[config.mk]
export PLATFORM = asap7
export DESIGN_NAME = tdm_msb_transmitter
export DESIGN_NICKNAME = d
export VERILOG_FILES = /design/src/rtl/tdm_msb_transmitter.sv
export SDC_FILE = /design/constraint.sdc
export NUM_CORES = 1
export LEC_CHECK = 0
export ABC_AREA = 1
export BUFFER_PORTS_ARGS = -buffer_cell BUFx2_ASAP7_75t_R
export CORE_ASPECT_RATIO = 2
export CORE_MARGIN = 1.2
export CORE_UTILIZATION = 51
export CORNER = BC
export DETAILED_ROUTE_END_ITERATION = 8
export GPL_TIMING_DRIVEN = 0
export HOLD_SLACK_MARGIN = 10.0
export MAX_ROUTING_LAYER = M5
export PLACE_DENSITY = 0.77
export SLEW_MARGIN = 20
export SYNTH_ARGS = -nofsm -noshare
export SYNTH_HDL_FRONTEND = slang
export SYNTH_SLANG_ARGS = --single-unit
[constraint.sdc]
# times in ps, capacitances in fF
create_clock -name clk_i -period 175 [get_ports clk_i]
set_input_delay 8.75 -clock clk_i [delete_from_list [all_inputs] [get_ports clk_i]]
set_output_delay 8.75 -clock clk_i [all_outputs]
set_load 2 [all_outputs]
[src/rtl/tdm_msb_transmitter.sv]
// tdm_msb_transmitter
//   Multi-slot MSB-first serial transmitter. It streams frames out of a
//   1-bit-wide circular frame buffer and generates bclk/fsync/data for a
//   downstream receiver. At (re)sync the read pointer is placed FRAME_LAG
//   frames behind the writer's newest complete frame. If the next frame has
//   not been written yet, the transmitter mutes that frame and pulses
//   underrun_o instead of replaying stale data.
//
// Ports
//   clk_i                  system clock
//   rst_ni                 asynchronous active-low reset
//   ram_data_i             buffer read data, one cycle after ram_read_addr_o
//   resync_req_i           level request to realign with the writer
//   last_good_frame_idx_i  newest complete frame in the buffer
//   ram_read_addr_o        {frame_ptr, bit index}
//   running_o              high while streaming
//   bclk_o                 bit clock; idles low
//   fsync_o                frame sync, 50% duty
//   data_o                 serial data, changes on bclk falling edge
//   underrun_o             one-cycle pulse per muted frame
module tdm_msb_transmitter #(
  parameter int CIRC_BUF_BITS = 3,
  parameter int SLOTS         = 8,
  parameter int SLOT_BITS     = 32,
  parameter int BCLK_HALF     = 1,
  parameter int MODE          = 0,
  parameter int FRAME_LAG     = 1,
  localparam int FRAME_BITS   = SLOTS * SLOT_BITS,
  localparam int BW           = $clog2(FRAME_BITS),
  localparam int AW           = CIRC_BUF_BITS + BW
) (
  input  logic                     clk_i,
  input  logic                     rst_ni,
  input  logic                     ram_data_i,
  input  logic                     resync_req_i,
  input  logic [CIRC_BUF_BITS-1:0] last_good_frame_idx_i,
  output logic [AW-1:0]            ram_read_addr_o,
  output logic                     running_o,
  output logic                     bclk_o,
  output logic                     fsync_o,
  output logic                     data_o,
  output logic                     underrun_o
);

  localparam int CW = $clog2(2 * BCLK_HALF);
  localparam logic [CW-1:0] CNT_RISE = CW'(BCLK_HALF - 1);
  localparam logic [CW-1:0] CNT_LAST = CW'(2 * BCLK_HALF - 1);
  localparam logic [BW-1:0] BIT_LAST = '1;

  typedef enum logic [1:0] {
    IDLE,
    PRIME,
    RUN
  } state_e;

  state_e                   state_q, state_d;
  logic [CIRC_BUF_BITS-1:0] frame_ptr_q, frame_ptr_d;
  logic [BW-1:0]            bit_q, bit_d;
  logic [CW-1:0]            cnt_q, cnt_d;
  logic                     mute_q, mute_d;
  logic                     bclk_q, bclk_d;
  logic                     fsync_q, fsync_d;
  logic                     data_q, data_d;
  logic                     running_q, running_d;
  logic                     underrun_q, underrun_d;

  logic                     bit_strobe;
  logic [CIRC_BUF_BITS-1:0] resync_ptr;
  logic [BW-1:0]            fs_idx;

  assign resync_ptr = last_good_frame_idx_i - CIRC_BUF_BITS'(FRAME_LAG);

  // In I2S mode fsync leads the data by one bit: the level for bit b is the
  // left-justified level of bit b+1 (wrapping at the frame end).
  assign fs_idx = (MODE == 1) ? bit_q + 1'b1 : bit_q;

  always_comb begin
    state_d     = state_q;
    frame_ptr_d = frame_ptr_q;
    bit_d       = bit_q;
    cnt_d       = cnt_q;
    mute_d      = mute_q;
    bclk_d      = bclk_q;
    fsync_d     = fsync_q;
    data_d      = data_q;
    running_d   = running_q;
    underrun_d  = 1'b0;
    bit_strobe  = 1'b0;

    unique case (state_q)
      IDLE: begin
        if (resync_req_i) begin
          state_d     = PRIME;
          frame_ptr_d = resync_ptr;
          bit_d       = '0;
          cnt_d       = '0;
          mute_d      = 1'b0;
        end
      end
      PRIME: begin
        // Hold address of bit 0 for one full bit period so the first load
        // sees settled RAM data, exactly like every later bit.
        if (cnt_q == CNT_LAST) begin
          state_d    = RUN;
          running_d  = 1'b1;
          cnt_d      = '0;
          bit_strobe = 1'b1;
        end else begin
          cnt_d = cnt_q + 1'b1;
        end
      end
      RUN: begin
        if (cnt_q == CNT_RISE) begin
          bclk_d = 1'b1;
        end
        if (cnt_q == CNT_LAST) begin
          cnt_d      = '0;
          bclk_d     = 1'b0;
          bit_strobe = 1'b1;
        end else begin
          cnt_d = cnt_q + 1'b1;
        end
      end
      default: state_d = IDLE;
    endcase

    // Bit start (bclk falling edge): emit the bit at the current address and
    // move the address on; the wrap to bit 0 is the frame boundary.
    if (bit_strobe) begin
      data_d  = ram_data_i & ~mute_q;
      fsync_d = ~fs_idx[BW-1];
      bit_d   = bit_q + 1'b1;
      if (bit_q == BIT_LAST) begin
        if (resync_req_i) begin
          frame_ptr_d = resync_ptr;
          mute_d      = 1'b0;
        end else if (frame_ptr_q == last_good_frame_idx_i) begin
          mute_d     = 1'b1;
          underrun_d = 1'b1;
        end else begin
          frame_ptr_d = frame_ptr_q + 1'b1;
          mute_d      = 1'b0;
        end
      end
    end
  end

  always_ff @(posedge clk_i or negedge rst_ni) begin
    if (!rst_ni) begin
      state_q     <= IDLE;
      frame_ptr_q <= '0;
      bit_q       <= '0;
      cnt_q       <= '0;
      mute_q      <= 1'b0;
      bclk_q      <= 1'b0;
      fsync_q     <= 1'b0;
      data_q      <= 1'b0;
      running_q   <= 1'b0;
      underrun_q  <= 1'b0;
    end else begin
      state_q     <= state_d;
      frame_ptr_q <= frame_ptr_d;
      bit_q       <= bit_d;
      cnt_q       <= cnt_d;
      mute_q      <= mute_d;
      bclk_q      <= bclk_d;
      fsync_q     <= fsync_d;
      data_q      <= data_d;
      running_q   <= running_d;
      underrun_q  <= underrun_d;
    end
  end

  assign ram_read_addr_o = {frame_ptr_q, bit_q};
  assign running_o       = running_q;
  assign bclk_o          = bclk_q;
  assign fsync_o         = fsync_q;
  assign data_o          = data_q;
  assign underrun_o      = underrun_q;

endmodule

# Word level (Yosys, flattened, before mapping)
# Cells that the tools add are included.
# W data, S select, Z words.
word_totals:
  regBits: 20
  input_bits: 7
  elab_cells: 59
op_classes:
  n_addsub: 4
  n_eq_ne: 6
  mux: 26
  bitwise: 4
  reduce_logical: 9
op_table:
  columns: ["operator", "count"]
  rows:
  - ["$mux W8", 3]
  - ["$mux W3", 6]
  - ["$mux W1", 13]
  - ["$add A8 B1 Y8 const B", 1]
  - ["$eq A8 B8 Y1 const B", 1]
  - ["$pmux W2 S3", 1]
  - ["$reduce_and A2 Y1", 3]
  - ["$reduce_bool A2 Y1", 3]
  - ["$mux W2", 2]
  - ["$ne A2 B2 Y1 const B", 2]
  - ["$add A3 B1 Y3 const B", 1]
  - ["$eq A3 B3 Y1", 1]
  - ["$not A1 Y1", 3]
  - ["$reduce_and A3 Y1", 1]
  - ["$sub A3 B1 Y3 const B", 1]
  - ["$eq A2 B1 Y1 const B", 1]
  - ["$eq A2 B2 Y1 const B", 1]
  - ["$logic_not A2 Y1", 1]
  - ["$pmux W1 S2", 1]
  - ["$reduce_or A2 Y1", 1]
  - ["$add A1 B1 Y1 const B", 1]
  - ["$and A1 B1 Y1", 1]

# Logic depth before layout (Yosys ltp)
# Gate-level depths: netlist of the first run.
logic_depth:
  depth_word: 7
  depth_mapped: 7
  mapped_depth_nobuf: 7

# Worst setup path before layout of the first run
# No wires, ideal clock.
synth_timing:
  kind: "reg-to-reg"
  from: "register state_q[0]"
  to: "register bit_q[7]"
  setup_ps: 15.5
  t_arrival_ps: 157.0
  slack_ps: 2.5
  stages_incl_launch_ff: 6
  n_path_buf: 0
  synth_period_minus_slack_ps: 172.5
  cell_sequence: "DFFASRHQNx1 -> XNOR2x2 -> NOR2x2 -> INVx2 -> OR4x1 -> OAI21x1"
synth_via:
  elab_chain_cells: 5
synth_lines:
  columns: ["element", "line", "rtl"]
  rows:
  - ["start: declaration", "56", "state_e state_q, state_d;"]
  - ["start signal: assignment", "161", "state_q <= state_d;"]
  - ["$eq A2 B2 Y1 / $eq A2 B1 Y1 (equally long branches)", "90", "unique case (state_q)"]
  - ["$reduce_or A2 Y1 (no line)", null, null]
  - ["$mux W1", null, null]
  - ["$reduce_bool A2 Y1 (no line)", null, null]
  - ["$reduce_and A2 Y1 (no line)", null, null]
  - ["end signal: assignment", "163", "bit_q <= bit_d;"]
  - ["end: declaration", "58", "logic [BW-1:0] bit_q, bit_d;"]
# Parallel ways exist; a longest one is shown, timed or not.
# A chain may end at the register's enable or synchronous reset.

# Final worst setup path of the first run
layout_timing:
  from: "register state_q[1]"
  to: "register mute_q"
layout_via:
  elab_chain_cells: 4
layout_lines:
  columns: ["element", "line", "rtl"]
  rows:
  - ["$eq A2 B2 Y1, or another cell as far along", "90", null]
  - ["$reduce_or A2 Y1 (no line) / $mux W1 (equally long branches)", null, null]
  - ["$mux W1 (on tied branches)", null, null]
  - ["$mux W1 (*)", "129", "if (bit_strobe) begin"]
  - ["net mute_d", "60", "logic mute_q, mute_d;"]
  - ["end signal: assignment", "165", "mute_q <= mute_d;"]
  - ["end: declaration", "60", null]
# The timed path passes the listed nets; every way through them passes the cells marked *.

==> results of run 1 <==
[cell usage in the layout, fill, tap and decap left out]
cell	instances
NOR2x1	11
BUFx2	33
DFFASRHQNx1	20
NOR3x2	1
BUFx4f	1
OAI21x1	8
OR3x1	1
AND2x4	1
NAND3x2	2
OR4x1	1
AO21x2	1
OA21x2	4
OR2x2	1
AO21x1	11
INVx3	1
INVx1	23
NAND3x1	2
XNOR2x2	2
AND3x1	4
BUFx8	1
BUFx3	9
AO32x1	2
AND2x2	3
NOR2x2	3
AOI21x1	8
TIEHIx1	20
INVx2	3
XOR2x2	6
NAND2x2	2
NAND2x1	13
[how the worst max path moves through the flow]
stage                             startpoint                       end  slack [ps]
floorplan             state_q[0]$_DFFE_PN0P_      bit_q[7]$_DFFE_PN0P_           3
global placement      state_q[0]$_DFFE_PN0P_      bit_q[7]$_DFFE_PN0P_          -7
detailed placement    state_q[0]$_DFFE_PN0P_      bit_q[7]$_DFFE_PN0P_          -7
CTS                 frame_ptr_q[1]$_DFF_PN0_          mute_q$_DFF_PN0_           3
global route            bit_q[4]$_DFFE_PN0P_  frame_ptr_q[0]$_DFF_PN0_           3
finish                state_q[1]$_DFFE_PN0P_          mute_q$_DFF_PN0_           8
[Yosys cell counts]
| master | n |
|---|---|
| INVx1 | 23 |
| DFFASRHQNx1 | 20 |
| NAND2x1 | 14 |
| AO21x1 | 11 |
| NOR2x1 | 11 |
| AOI21x1 | 8 |
| OAI21x1 | 8 |
| XOR2x2 | 6 |
| AND3x1 | 4 |
| OA21x2 | 4 |
| AND2x2 | 3 |
| INVx2 | 3 |
| NOR2x2 | 3 |
| AO32x1 | 2 |
| NAND3x1 | 2 |
| NAND3x2 | 2 |
| XNOR2x2 | 2 |
| AND2x4 | 1 |
| AO21x2 | 1 |
| BUFx4f | 1 |
| INVx3 | 1 |
| NAND2x2 | 1 |
| NOR3x2 | 1 |
| OR2x2 | 1 |
| OR3x1 | 1 |
| OR4x1 | 1 |
| TIEHIx1 | 1 |
[through the flow]
| step | setup WS (ps) | hold WS (ps) | instances | util |
|---|---|---|---|---|
| after floorplan | 2.50 | -8.15 | 155 | - |
| after global placement | -6.79 | 18.1 | 238 | 0.653 |
| after detailed placement | -7.17 | 18.8 | 238 | 0.653 |
| after CTS | 2.76 | 10.1 | 254 | 0.692 |
| after global routing | 2.77 | 11.3 | 260 | 0.707 |
| final | 8.24 | 11.7 | 260 | 0.707 |
[state kept, by name (all words and copies together), names as in the netlist]
signal	cells
state_q	2
data_o	1
frame_ptr_q	3
fsync_o	1
bclk_o	1
bit_q	8
mute_q	1
cnt_q	1
underrun_o	1
running_o	1
[cells by family after synthesis]
group | count (synthesis) | share of synthesized area
buffers and inverters | 28 | 0.0727
xor gates and xnor gates | 8 | 0.0681
other | 1 | 0.00232
DFF | 20 | 0.402
and+or+nand+nor | 45 | 0.265
AOI/OAI and AO/OA | 34 | 0.189
[layout make-up]
type                            instances  share of cell area
Sequential cell                        20               0.304
Tie cell                               20              0.0351
Buffer                                  1             0.00468
Multi-Input combinational cell         87               0.398
Tap cell                               62              0.0726
Inverter                               27              0.0503
Timing Repair Buffer                   39               0.119
Clock buffer                            4              0.0158
[power groups by stage]
stage                     logic [mW]  registers [mW]  clock network [mW]
after floorplan                0.410           0.262                   0
after global placement         0.474           0.267                   0
after detailed placement       0.482           0.268                   0
after CTS                      0.526           0.250               0.103
after global routing           0.578           0.249               0.107
final                          0.553           0.246               0.102
[tightest hold or removal path: cells and delay by family]
kind / cells / cell delay (ps)
XOR/XNOR: 1 / 21
AO/OA/AOI/OAI: 2 / 17
buffers and inverters: 1 / 13
[timing repair]
item | 4_1_cts | 5_1_grt
gates resized for setup | 1 | 0
setup endpoints to repair | 6 | 4
setup buffers | 4 | 5
gates cloned | 0 | 0
hold buffers | 8 | 1
hold endpoints to repair | 25 | 1
[per-layer routing]
metal	vias to the layer above	wire length, um	track usage
M1	530	-	-
M2	713	102	0.100
M3	42	201	0.145
M4	14	16	0.0154
M5	0	12	0.0223
M6	0	0	-
M7	-	0	-
==> run summary, run 1 <==
The final clock period utilization by the worst path was 0.953. Normalized max-slew margin: 0.790. The final total negative setup slack was 0 ps; the actual slew at the worst max-slew pin was 67.2 ps. The logs give 21 for the largest net degree at the start of global routing and 0.528 for the routability-driven placement congestion ratio. A synthesized cell averages 0.139 sq um. The final setup violation count was 0; the number of vias after detailed routing was 1299. The number of warnings reported in the yosys synthesis log is 1. The number of different library cells used by synthesis comes to 27. The sort of element at the end of the critical path was a flop. The die is 11.0 um tall. The tools report the worst hold endpoint as frame_ptr_q[1]$_DFF_PN0_. The analysis attributes to cell leakage a power of 12.5 nW. The tools report the beginning of the worst hold path as last_good_frame_idx_i[1]. The biggest area consumer among synthesized cells was DFFASRHQNx1. The x dimension of the die came out at 6.70 um. The tools report the count of clock tree sinks as 20. The clock passes through at most 2 buffers. The flow ran to the end, and the final reports show no timing, DRC or antenna violations. Summing all placed instances gives a cell area of 23.0 sq um. The worst register-to-register path begins at state_q[1]$_DFFE_PN0P_. Dividing the detail-routed via count by the number of cells gives 5.00. The maximum net fanout on the critical path is 6, and the combinational share of power is 0.614. The critical path goes through XNOR2x2 > NOR3x2 > NAND2x2 > AND2x4 > AO21x2. The run gives 0.0778 as the global-route usage over all layers. Setup repair after global routing left no endpoint under its margin. Dividing total power by cell area gives a power density of 36100 mW/mm^2.

Setup skew after layout: 3.27 ps. The number of failing hold endpoints at the final stage was 0; the number of DRC markers after the initial detailed-route iteration was 13. In the routed design, unresolved DRC markers number 0. The worst-case IR drop observed on VDD is 7.68 mV.

TritonCTS built the clock tree. The sequential fraction of the synthesis area was 0.402; the delay of the slowest cell on the worst path was 48 ps. The relative contribution of sequential cells to total power was 0.273. By area the synthesized netlist is led by DFFASRHQNx1 (40%), NAND2x1 (6.5%), INVx1 (5.3%), AO21x1 (5.1%), NOR2x1 (5.1%). From synthesis to final layout, the design area changed by 32.2%. The register-to-register path setup slack is 8 ps. The root cell of the clock tree is BUFx2. The switching part of the total is 0.443.

Among all stages on the critical path, the largest delay is contributed by DFFASRHQNx1. The first global-routing pass estimated 565 um of wire. The tools report the H-tree depth as 1. For the remaining global-route overflow, the log shows 0.

The worst hold path belongs to the class primary input to flop. Routed wire length per instance: 1.28 um. The final number of max-transition violations came out at 0. Data on the critical path arrives at its endpoint at 189 ps. The cell-internal power came out at 0.502 mW. The run gives 3 as the count of TritonRoute iterations in the first routing pass. The area share of the leading cell type in the synthesized netlist is 0.402, and the post-detailed-placement half-perimeter wirelength is 274 um. The number of buffers created by CTS is 3, and the core region area is 35.3 sq um.

Fill cells in the final layout number 189. The die covers 73.7 sq um. The design draws 0.900 mW. Critical path buffer and inverter count: 0.

The analysis attributes to net switching a power of 0.399 mW. Counting buffers and inverters, the worst setup path is 5 cells deep. The setup path with the least slack is of type flop to flop.

The effective utilization at floorplan is 0.535, and the number of storage elements in the synthesis netlist is 20. In this run the cell area of the synthesized design comes to 18.9 sq um. The number of global-route vias before repair is 1336. Counting cells, the worst reg-to-reg path comes to 5. For this run, the post-layout net count is 206. After routing the design area is 24.9 sq um. The run gives 333 um as the wire length reported by the detailed router. The required time of the critical path came out at 197 ps. Clock period minus worst slack: 167 ps.

The worst reg2reg path endpoint is mute_q$_DFF_PN0_. During I/O placement, the number of pins put on the boundary was 23. The count of buffers added on input and output ports is 21. Clock-pin slew was measured on the worst setup and hold paths at 25 ps. Timing would allow up to 6000 MHz. Once detail routing completed, the nets flagged for antenna violations numbered 0.

STA classifies the critical path startpoint as a flop. Summing all multi-input logic gate instances after layout gives 9.91 sq um. The number of cells traversed by the worst hold path came out at 4. The run gives 136 as the count of mapped cells out of synthesis. The tools report the relative contribution of the clock network to total power as 0.113. In this design, the largest share of critical-path delay is due to simple AND/OR/NAND/NOR gates. The tool flagged a number of max-cap violations equal to 0.

The share of layout cells above drive strength 1 was 0.374; the diode insertion count for antenna repair was 0. The logs give 34 ps for the later-pin clock latency in the skew report and 7.58 sq um for the sequential cell area. The floorplan has 31 rows.
(Power assumes the default switching activity.)
==> run 2, diff against run 1 <==
- ABC_AREA: 1 -> 0
==> run summary, run 2 <==
The distinct cell type count of the synthesized netlist is 27 (unchanged), and the leakage component of the power is 16.0 nW (+28%). The number of flip-flops in the largest register was 8 (unchanged). The run gives 241 (+1.3%) as the placed cell count. The kind of critical path is flop to flop. The worst-case vdd ir drop came out at 4.98 mV (-35%). The number of max-capacitance violations reported was 0 (unchanged).

The final setup violation count is 12 (+12). The run gives 23 (unchanged) as the number of I/O pins. The layout overhead on the synthesized area is 35.7%. The min-delay analysis places its worst path in the category primary input to flop. The cell area power density came out at 11300 mW/mm^2 (-69%).

The most frequently used cell type in the post-synthesis netlist is INVx1. For this run, the leading register cell type out of synthesis is DFFASRHQNx1. The normalized max-slew margin came out at 0.801 (+0.0105).

The overall die height was 11.0 um (-0.27%). In the final layout, the registers with the most flip-flops are bit_q x8, frame_ptr_q x3, state_q x2. The async set or reset register ratio after synthesis was 1.00 (unchanged). Setup repair after global routing could not meet its margin everywhere. The maximum net fanout on the critical path was 6 (unchanged). The number of buffers created by CTS is 3 (unchanged).

Sort of element at the end of the critical path: a flop. STA classifies the critical path startpoint as a flop. By area the synthesized netlist is led by DFFASRHQNx1 (40%), AO21x1 (7.5%), INVx1 (5.1%), NAND2x1 (4.2%), XOR2x2 (3.4%). The routed wire length per instance is 1.35 um (+5.4%), and the final number of max-transition violations is 0 (unchanged).

The floorplan row count is 31 (unchanged), and the setup skew after layout is 2.09 ps (-1.18 ps). The run gives 7.58 sq um (unchanged) as the sequential cell area. The run finished, with violations left. The count of clock tree sinks was 20 (unchanged); the number of global-route vias before repair was 1445 (+8.2%). The largest net degree at the start of global routing is 21 (unchanged).

The number of storage elements in the synthesis netlist was 20 (unchanged); the via-per-instance ratio was 5.27 (+5.5%). For the H-tree depth, the log shows 1 (unchanged). In this run the clock root is driven by a BUFx2. The number of DRC markers after the initial detailed-route iteration came out at 40 (+27).

The count of mapped cells out of synthesis is 140 (+2.9%), and the routability-driven placement congestion ratio is 0.549 (+4.1%). Sorting the synthesized cells by how often they occur yields INVx1 (22), DFFASRHQNx1 (20), AO21x1 (16). Diode insertion count for antenna repair: 0 (unchanged).

Remaining global-route overflow: 0 (unchanged). The run gives 5040 MHz (-16%) as the maximum clock frequency. Leaving out fill and tap cells, the most frequent cell in the layout is BUFx2.

For the placed cell area, the log shows 22.8 sq um (-0.89%). The register containing the most flip-flops in the final layout is bit_q. The share of layout cells above drive strength 1 was 0.402 (+0.0282); the final worst setup slack was -23.6 ps (-31.8 ps).

Count of input and output buffers: 20 (-4.8%). The post-detailed-route DRC marker count was 0 (unchanged); the number of failing hold endpoints at the final stage was 0 (unchanged). The cell area after layout was 25.4 sq um (+2.0%); the average cell area after synthesis was 0.134 sq um (-3.5%).

The worst endpoint data arrival time was 221 ps (+32 ps); the number of vias after detailed routing was 1429 (+10%). For the die outline area, the log shows 73.3 sq um (-0.50%). The number of warnings reported in the yosys synthesis log came out at 1 (unchanged). The final reports fail on setup timing. The tools report the wire length of the first global-routing pass as 609 um (+7.8%).

The register-to-register path setup slack is -24 ps (-32 ps), and the global-route usage over all layers is 0.0830 (+0.00526). The logs give 0 (unchanged) for the number of nets with antenna violations after routing and 366 um (+9.9%) for the wire length reported by the detailed router. The tools report the maximum clock path buffer count as 2 (unchanged). The tools report the source of the worst register-to-register timing path as bit_q[1]$_DFFE_PN0P_. Count of fill cells added during filler insertion: 201 (+6.3%). The biggest area consumer among synthesized cells is DFFASRHQNx1. TritonCTS built the clock tree.

In this run the most critical hold path is launched from resync_req_i. The run gives 35.3 sq um (unchanged) as the core region area. The later-pin clock latency in the skew report is 34 ps (about the same). The area taken by multi-input logic gates came out at 9.24 sq um (-6.8%). The post-CTS clock slew at the launch and capture registers of the worst setup and hold paths came out at 26 ps (about the same). Leaving out fill and tap cells, the most frequent cells in the layout are BUFx2 (35), INVx1 (22), DFFASRHQNx1 (20), TIEHIx1 (20), BUFx3 (17). The area share of the leading cell type in the synthesized netlist is 0.405 (+0.00282). The x dimension of the die works out to 6.68 um (-0.22%).

Post-detailed-placement half-perimeter wirelength: 269 um (-1.7%). In this run the worst setup path begins at bit_q[1]$_DFFE_PN0P_. The clock period minus worst slack is 199 ps (+31.8 ps). Final clock period utilization by the worst path: 1.13 (+0.182). The run gives 0.531 (-0.00372) as the effective utilization at floorplan. The net count reported at finish is 217 (+5.3%).

The count of TritonRoute iterations in the first routing pass is 4 (+1). Actual slew at the worst max-slew pin: 63.8 ps (-3.37 ps). The netlist area before placement is 18.7 sq um (-0.69%), and the number of non-filler instances in the completed layout is 271 (+4.2%).

The required time of the critical path is 198 ps (about the same). The sequential fraction of the synthesis area came out at 0.405 (+0.00282).
==> run 2: cell types whose count changed after synthesis, moves of 4 or more <==
cell and change:
BUFx6f +4, AOI21x1 -7, OA211x2 +4, NAND2x1 -5
OR3x1 +5, AO21x1 +5, NOR2x1 -4, OR2x2 +4
==> run 2: critical path: stages, from the launching register on <==
cell and delay (ps):
DFFASRHQNx1 54, OR5x1 36, OR5x1 32, BUFx3 18, AO221x1 25, OAI21x1 6
AO21x2 14
==> run 2: logic make-up after synthesis <==
group / synth area share
AO/OA/AOI/OAI: 0.221
XOR/XNOR: 0.0436
buffers and inverters: 0.0989
flip-flops: 0.405
other: 0.00234
AND/OR/NAND/NOR: 0.229
==> run 2: repair_timing <==
action | 4_1_cts | 5_1_grt
endpoints found under the setup margin | 7 | 11
endpoints found under the hold margin | 27 | 0
resized for setup | 2 | 1
cloned | 0 | 0
setup buffers | 11 | 7
hold buffers | 9 | 0
pin swaps | 5 | 7
==> run 2: final cells by class <==
cell class | instances | area share
plain buffers | 7 | 0.0293
clock buffers | 4 | 0.0155
inverters | 22 | 0.0379
multi-input cells | 89 | 0.364
flip-flops and latches | 20 | 0.298
well taps | 62 | 0.0711
tie cells | 20 | 0.0344
repair buffers | 47 | 0.150
==> run 2: per-stage QoR <==
stage	hold slack, ps	power, mW	util	setup slack [ps]	TNS [ps]
finish	11.1	0.287	0.721	-23.6	-117
global route	10.8	0.294	0.721	-28.3	-170
CTS	11.0	0.287	0.706	-23.7	-111
detailed placement	18.7	0.182	0.647	-37.3	-171
global placement	18.2	0.182	0.647	-36.6	-165
floorplan	-8.15	0.171	-	-27.9	-114
==> run 2: path summary, 6_finish.rpt <==
path / depth (start not counted) / end
worst max register to register: 6 / frame_ptr_q[1]$_DFF_PN0_
worst max-delay path: 6 / frame_ptr_q[1]$_DFF_PN0_
worst min-delay path: 4 / frame_ptr_q[2]$_DFF_PN0_
min in group asynchronous: 4 / bit_q[1]$_DFFE_PN0P_
worst min register to register: 1 / running_o$_DFFE_PN0P_
max in group asynchronous: 4 / frame_ptr_q[0]$_DFF_PN0_
==> run 2: metal layers <==
metal  track usage  up-vias  wire (um)
M1               -      580          -
M2           0.108      778        111
M5          0.0201        0         12
M4          0.0124       15         18
M3           0.160       56        224
M7               -        -          0
M6               -        0          0
==> run 2: report_power, final <==
part / switching (mW) / total [mW] / internal, mW
combinational: 0.0305 / 0.0591 / 0.0286
sequential: 0.00235 / 0.124 / 0.122
clock: 0.0547 / 0.104 / 0.0490
==> run 3, diff against run 2 <==
- CORE_ASPECT_RATIO: 2 -> 1.75
- CTS_BUF_LIST: not set -> BUFx16f_ASAP7_75t_R
- GPL_TIMING_DRIVEN: 0 -> not set
==> run summary, run 3 (same netlist as run 2, synthesis figures left out) <==
The flow ran to the end, but the final reports show violations. The final reports fail on setup timing. The leakage component of the power was 16.4 nW (+2.0%). The post-CTS clock slew at the launch and capture registers of the worst setup and hold paths is 9 ps (-17 ps). The wire length on M4 came out at 15 um (-17%). Most common library cell in the layout ignoring fill and taps: BUFx2. The normalized max-slew margin is 0.805 (+0.00409), and the clock period minus worst slack is 191 ps (-7.97 ps). The register containing the most flip-flops in the final layout was bit_q.

Number of buffers created by CTS: 3 (unchanged). The overall die height is 10.4 um (-5.1%). The run gives 1474 (+3.1%) as the number of vias after detailed routing. For the wire length the detailed router placed on M2, the log shows 121 um (+9.0%). The worst setup path is of the flop to flop kind. Actual slew at the worst max-slew pin: 62.5 ps (-1.31 ps).

The largest registers in the layout are bit_q x8, frame_ptr_q x3, state_q x2. For the register-to-register path setup slack, the log shows -16 ps (+8 ps). The via-per-instance ratio was 5.54 (+5.1%).

The logs give 4 (-8) for the final setup violation count and 1.64 ps (-0.445 ps) for the setup skew after layout. The tools report the count of clock tree sinks as 20 (unchanged). The core region area was 35.5 sq um (+0.74%).

The logs give 72.7 sq um (-0.87%) for the die outline area and 0 (unchanged) for the diode insertion count for antenna repair. The remaining global-route overflow was 0 (unchanged). The later-pin clock latency in the skew report is 29 ps (-5 ps), and the cell area power density is 15900 mW/mm^2 (+41%). The wire length reported by the detailed router came out at 373 um (+1.9%).

The final clock period utilization by the worst path works out to 1.09 (-0.0455). The count of input and output buffers is 22 (+10%). Clock tree synthesis selected as its root buffer the cell BUFx16f. Count of cells along the worst register-to-register path: 5 (-1).

The tools report the wire length of the first global-routing pass as 616 um (+1.1%). The logs give 1499 (+3.7%) for the number of global-route vias before repair and 1 (unchanged) for the H-tree depth. The logs give 11.1 mV (+120%) for the worst-case vdd ir drop and 216 (-0.46%) for the net count reported at finish. The run gives 25.7 sq um (+1.3%) as the cell area after layout.

In the layout the commonest cells are BUFx2 (27), BUFx3 (24), INVx1 (22). The share of layout cells above drive strength 1 was 0.404 (+0.00193); the layout overhead on the synthesized area was 37.5%. The run gives 189 ps (-8 ps) as the required time of the critical path. The tools report the effective utilization at floorplan as 0.527 (-0.00393).

Final total negative setup slack: -46.5 ps (+70.0 ps). The sort of element at the start of the critical path is a flop. The run gives 11.1 ps (+0.0431 ps) as the smallest hold slack. Routed wire length per instance: 1.40 um (+3.8%). The tools report the post-detailed-placement half-perimeter wirelength as 301 um (+12%).

The number of nets with antenna violations after routing was 0 (unchanged). The number of flip-flops in the largest register was 8 (unchanged). The endpoint identified for the worst register-to-register timing path is mute_q$_DFF_PN0_. The post-detailed-route DRC marker count was 0 (unchanged); the number of I/O pins was 23 (unchanged). The run gives 29 (-6.5%) as the floorplan row count. STA classifies the critical path endpoint as a flop.

For the number of failing hold endpoints at the final stage, the log shows 0 (unchanged). The x dimension of the die is 6.98 um (+4.4%). The worst hold path belongs to the class primary input to async pin.

The count of fill cells added during filler insertion is 207 (+3.0%). The placed cell area is 23.8 sq um (+4.4%), and the routability-driven placement congestion ratio is 0.569 (+3.5%). TritonCTS built the clock tree. The maximum net fanout on the critical path is 6 (unchanged), and the worst endpoint data arrival time is 205 ps (-16 ps).

The largest net degree at the start of global routing was 21 (unchanged); the global-route usage over all layers was 0.0845 (+0.00145). The number of DRC markers after the initial detailed-route iteration was 38 (-5.0%). The startpoint identified for the worst register-to-register timing path is bit_q[0]$_DFFE_PN0P_.

The tools report the number of max-capacitance violations reported as 0 (unchanged). The maximum clock frequency came out at 5250 MHz (+4.2%). Setup repair after global routing could not meet its margin everywhere.

The tools report the maximum clock path buffer count as 2 (unchanged). Pre-CTS worst setup slack: -25.7 ps (+11.6 ps). Count of TritonRoute iterations in the first routing pass: 3 (-1). The sum of M3 wire segment lengths after detailed routing is 216 um (-3.6%). The final worst setup slack was -15.6 ps (+7.97 ps); the final number of max-transition violations was 0 (unchanged).
-- run 3: where the power goes --
part / leakage, nW / switching [mW] / internal (mW)
clock network: 1.01 / 0.0676 / 0.158
registers: 2.26 / 0.00209 / 0.124
logic: 13.1 / 0.0308 / 0.0266
-- run 3: through the flow --
stage / total power, mW / instances / util
after floorplan: 0.171 / 159 / -
after CTS: 0.409 / 263 / 0.718
final: 0.409 / 266 / 0.725
after detailed placement: 0.183 / 251 / 0.671
after global placement: 0.182 / 251 / 0.671
after global routing: 0.418 / 266 / 0.725
-- run 3: how the worst max path moves through the flow --
stage,cells after the start,start,slack (ps),to
3_5_place_dp,5,bit_q[0]$_DFFE_PN0P_,-26,frame_ptr_q[1]$_DFF_PN0_
5_1_grt,5,bit_q[0]$_DFFE_PN0P_,-19,frame_ptr_q[1]$_DFF_PN0_
3_3_place_gp,5,bit_q[0]$_DFFE_PN0P_,-22,frame_ptr_q[1]$_DFF_PN0_
6_report,5,bit_q[0]$_DFFE_PN0P_,-16,mute_q$_DFF_PN0_
4_1_cts,5,bit_q[2]$_DFFE_PN0P_,-15,frame_ptr_q[1]$_DFF_PN0_
2_1_floorplan,6,bit_q[3]$_DFFE_PN0P_,-28,frame_ptr_q[1]$_DFF_PN0_
-- run 3: routing by layer --
layer,global-route usage,share of wire,up-vias
M1,-,-,578
M2,0.112,0.32,819
M3,0.152,0.58,61
M4,0.0108,0.040,16
M5,0.0357,0.051,0
M6,-,0,0
M7,-,0,-
-- run 3: cell type report --
| type | count | area (sq um) | area share |
|---|---|---|---|
| Multi-Input combinational cell | 89 | 9.26 | 0.360 |
| Clock buffer | 3 | 0.962 | 0.0374 |
| Clock inverter | 1 | 0.0583 | 0.00227 |
| Tap cell | 58 | 1.69 | 0.0657 |
| Tie cell | 20 | 0.875 | 0.0340 |
| Timing Repair Buffer | 53 | 4.36 | 0.169 |
| Inverter | 22 | 0.962 | 0.0374 |
| Sequential cell | 20 | 7.58 | 0.294 |
-- run 3: critical path: stages, from the launching register on --
cell	delay, ps
DFFASRHQNx1	41
OR5x1	39
OR5x2	50
NOR2x1	13
AND2x2	18
OR2x6	15
-- run 3: repair_timing --
action,4_1_cts,5_1_grt
setup buffers,3,4
endpoints found under the hold margin,23,0
endpoints found under the setup margin,5,6
resized for setup,1,0
pin swaps,2,11
hold buffers,5,0
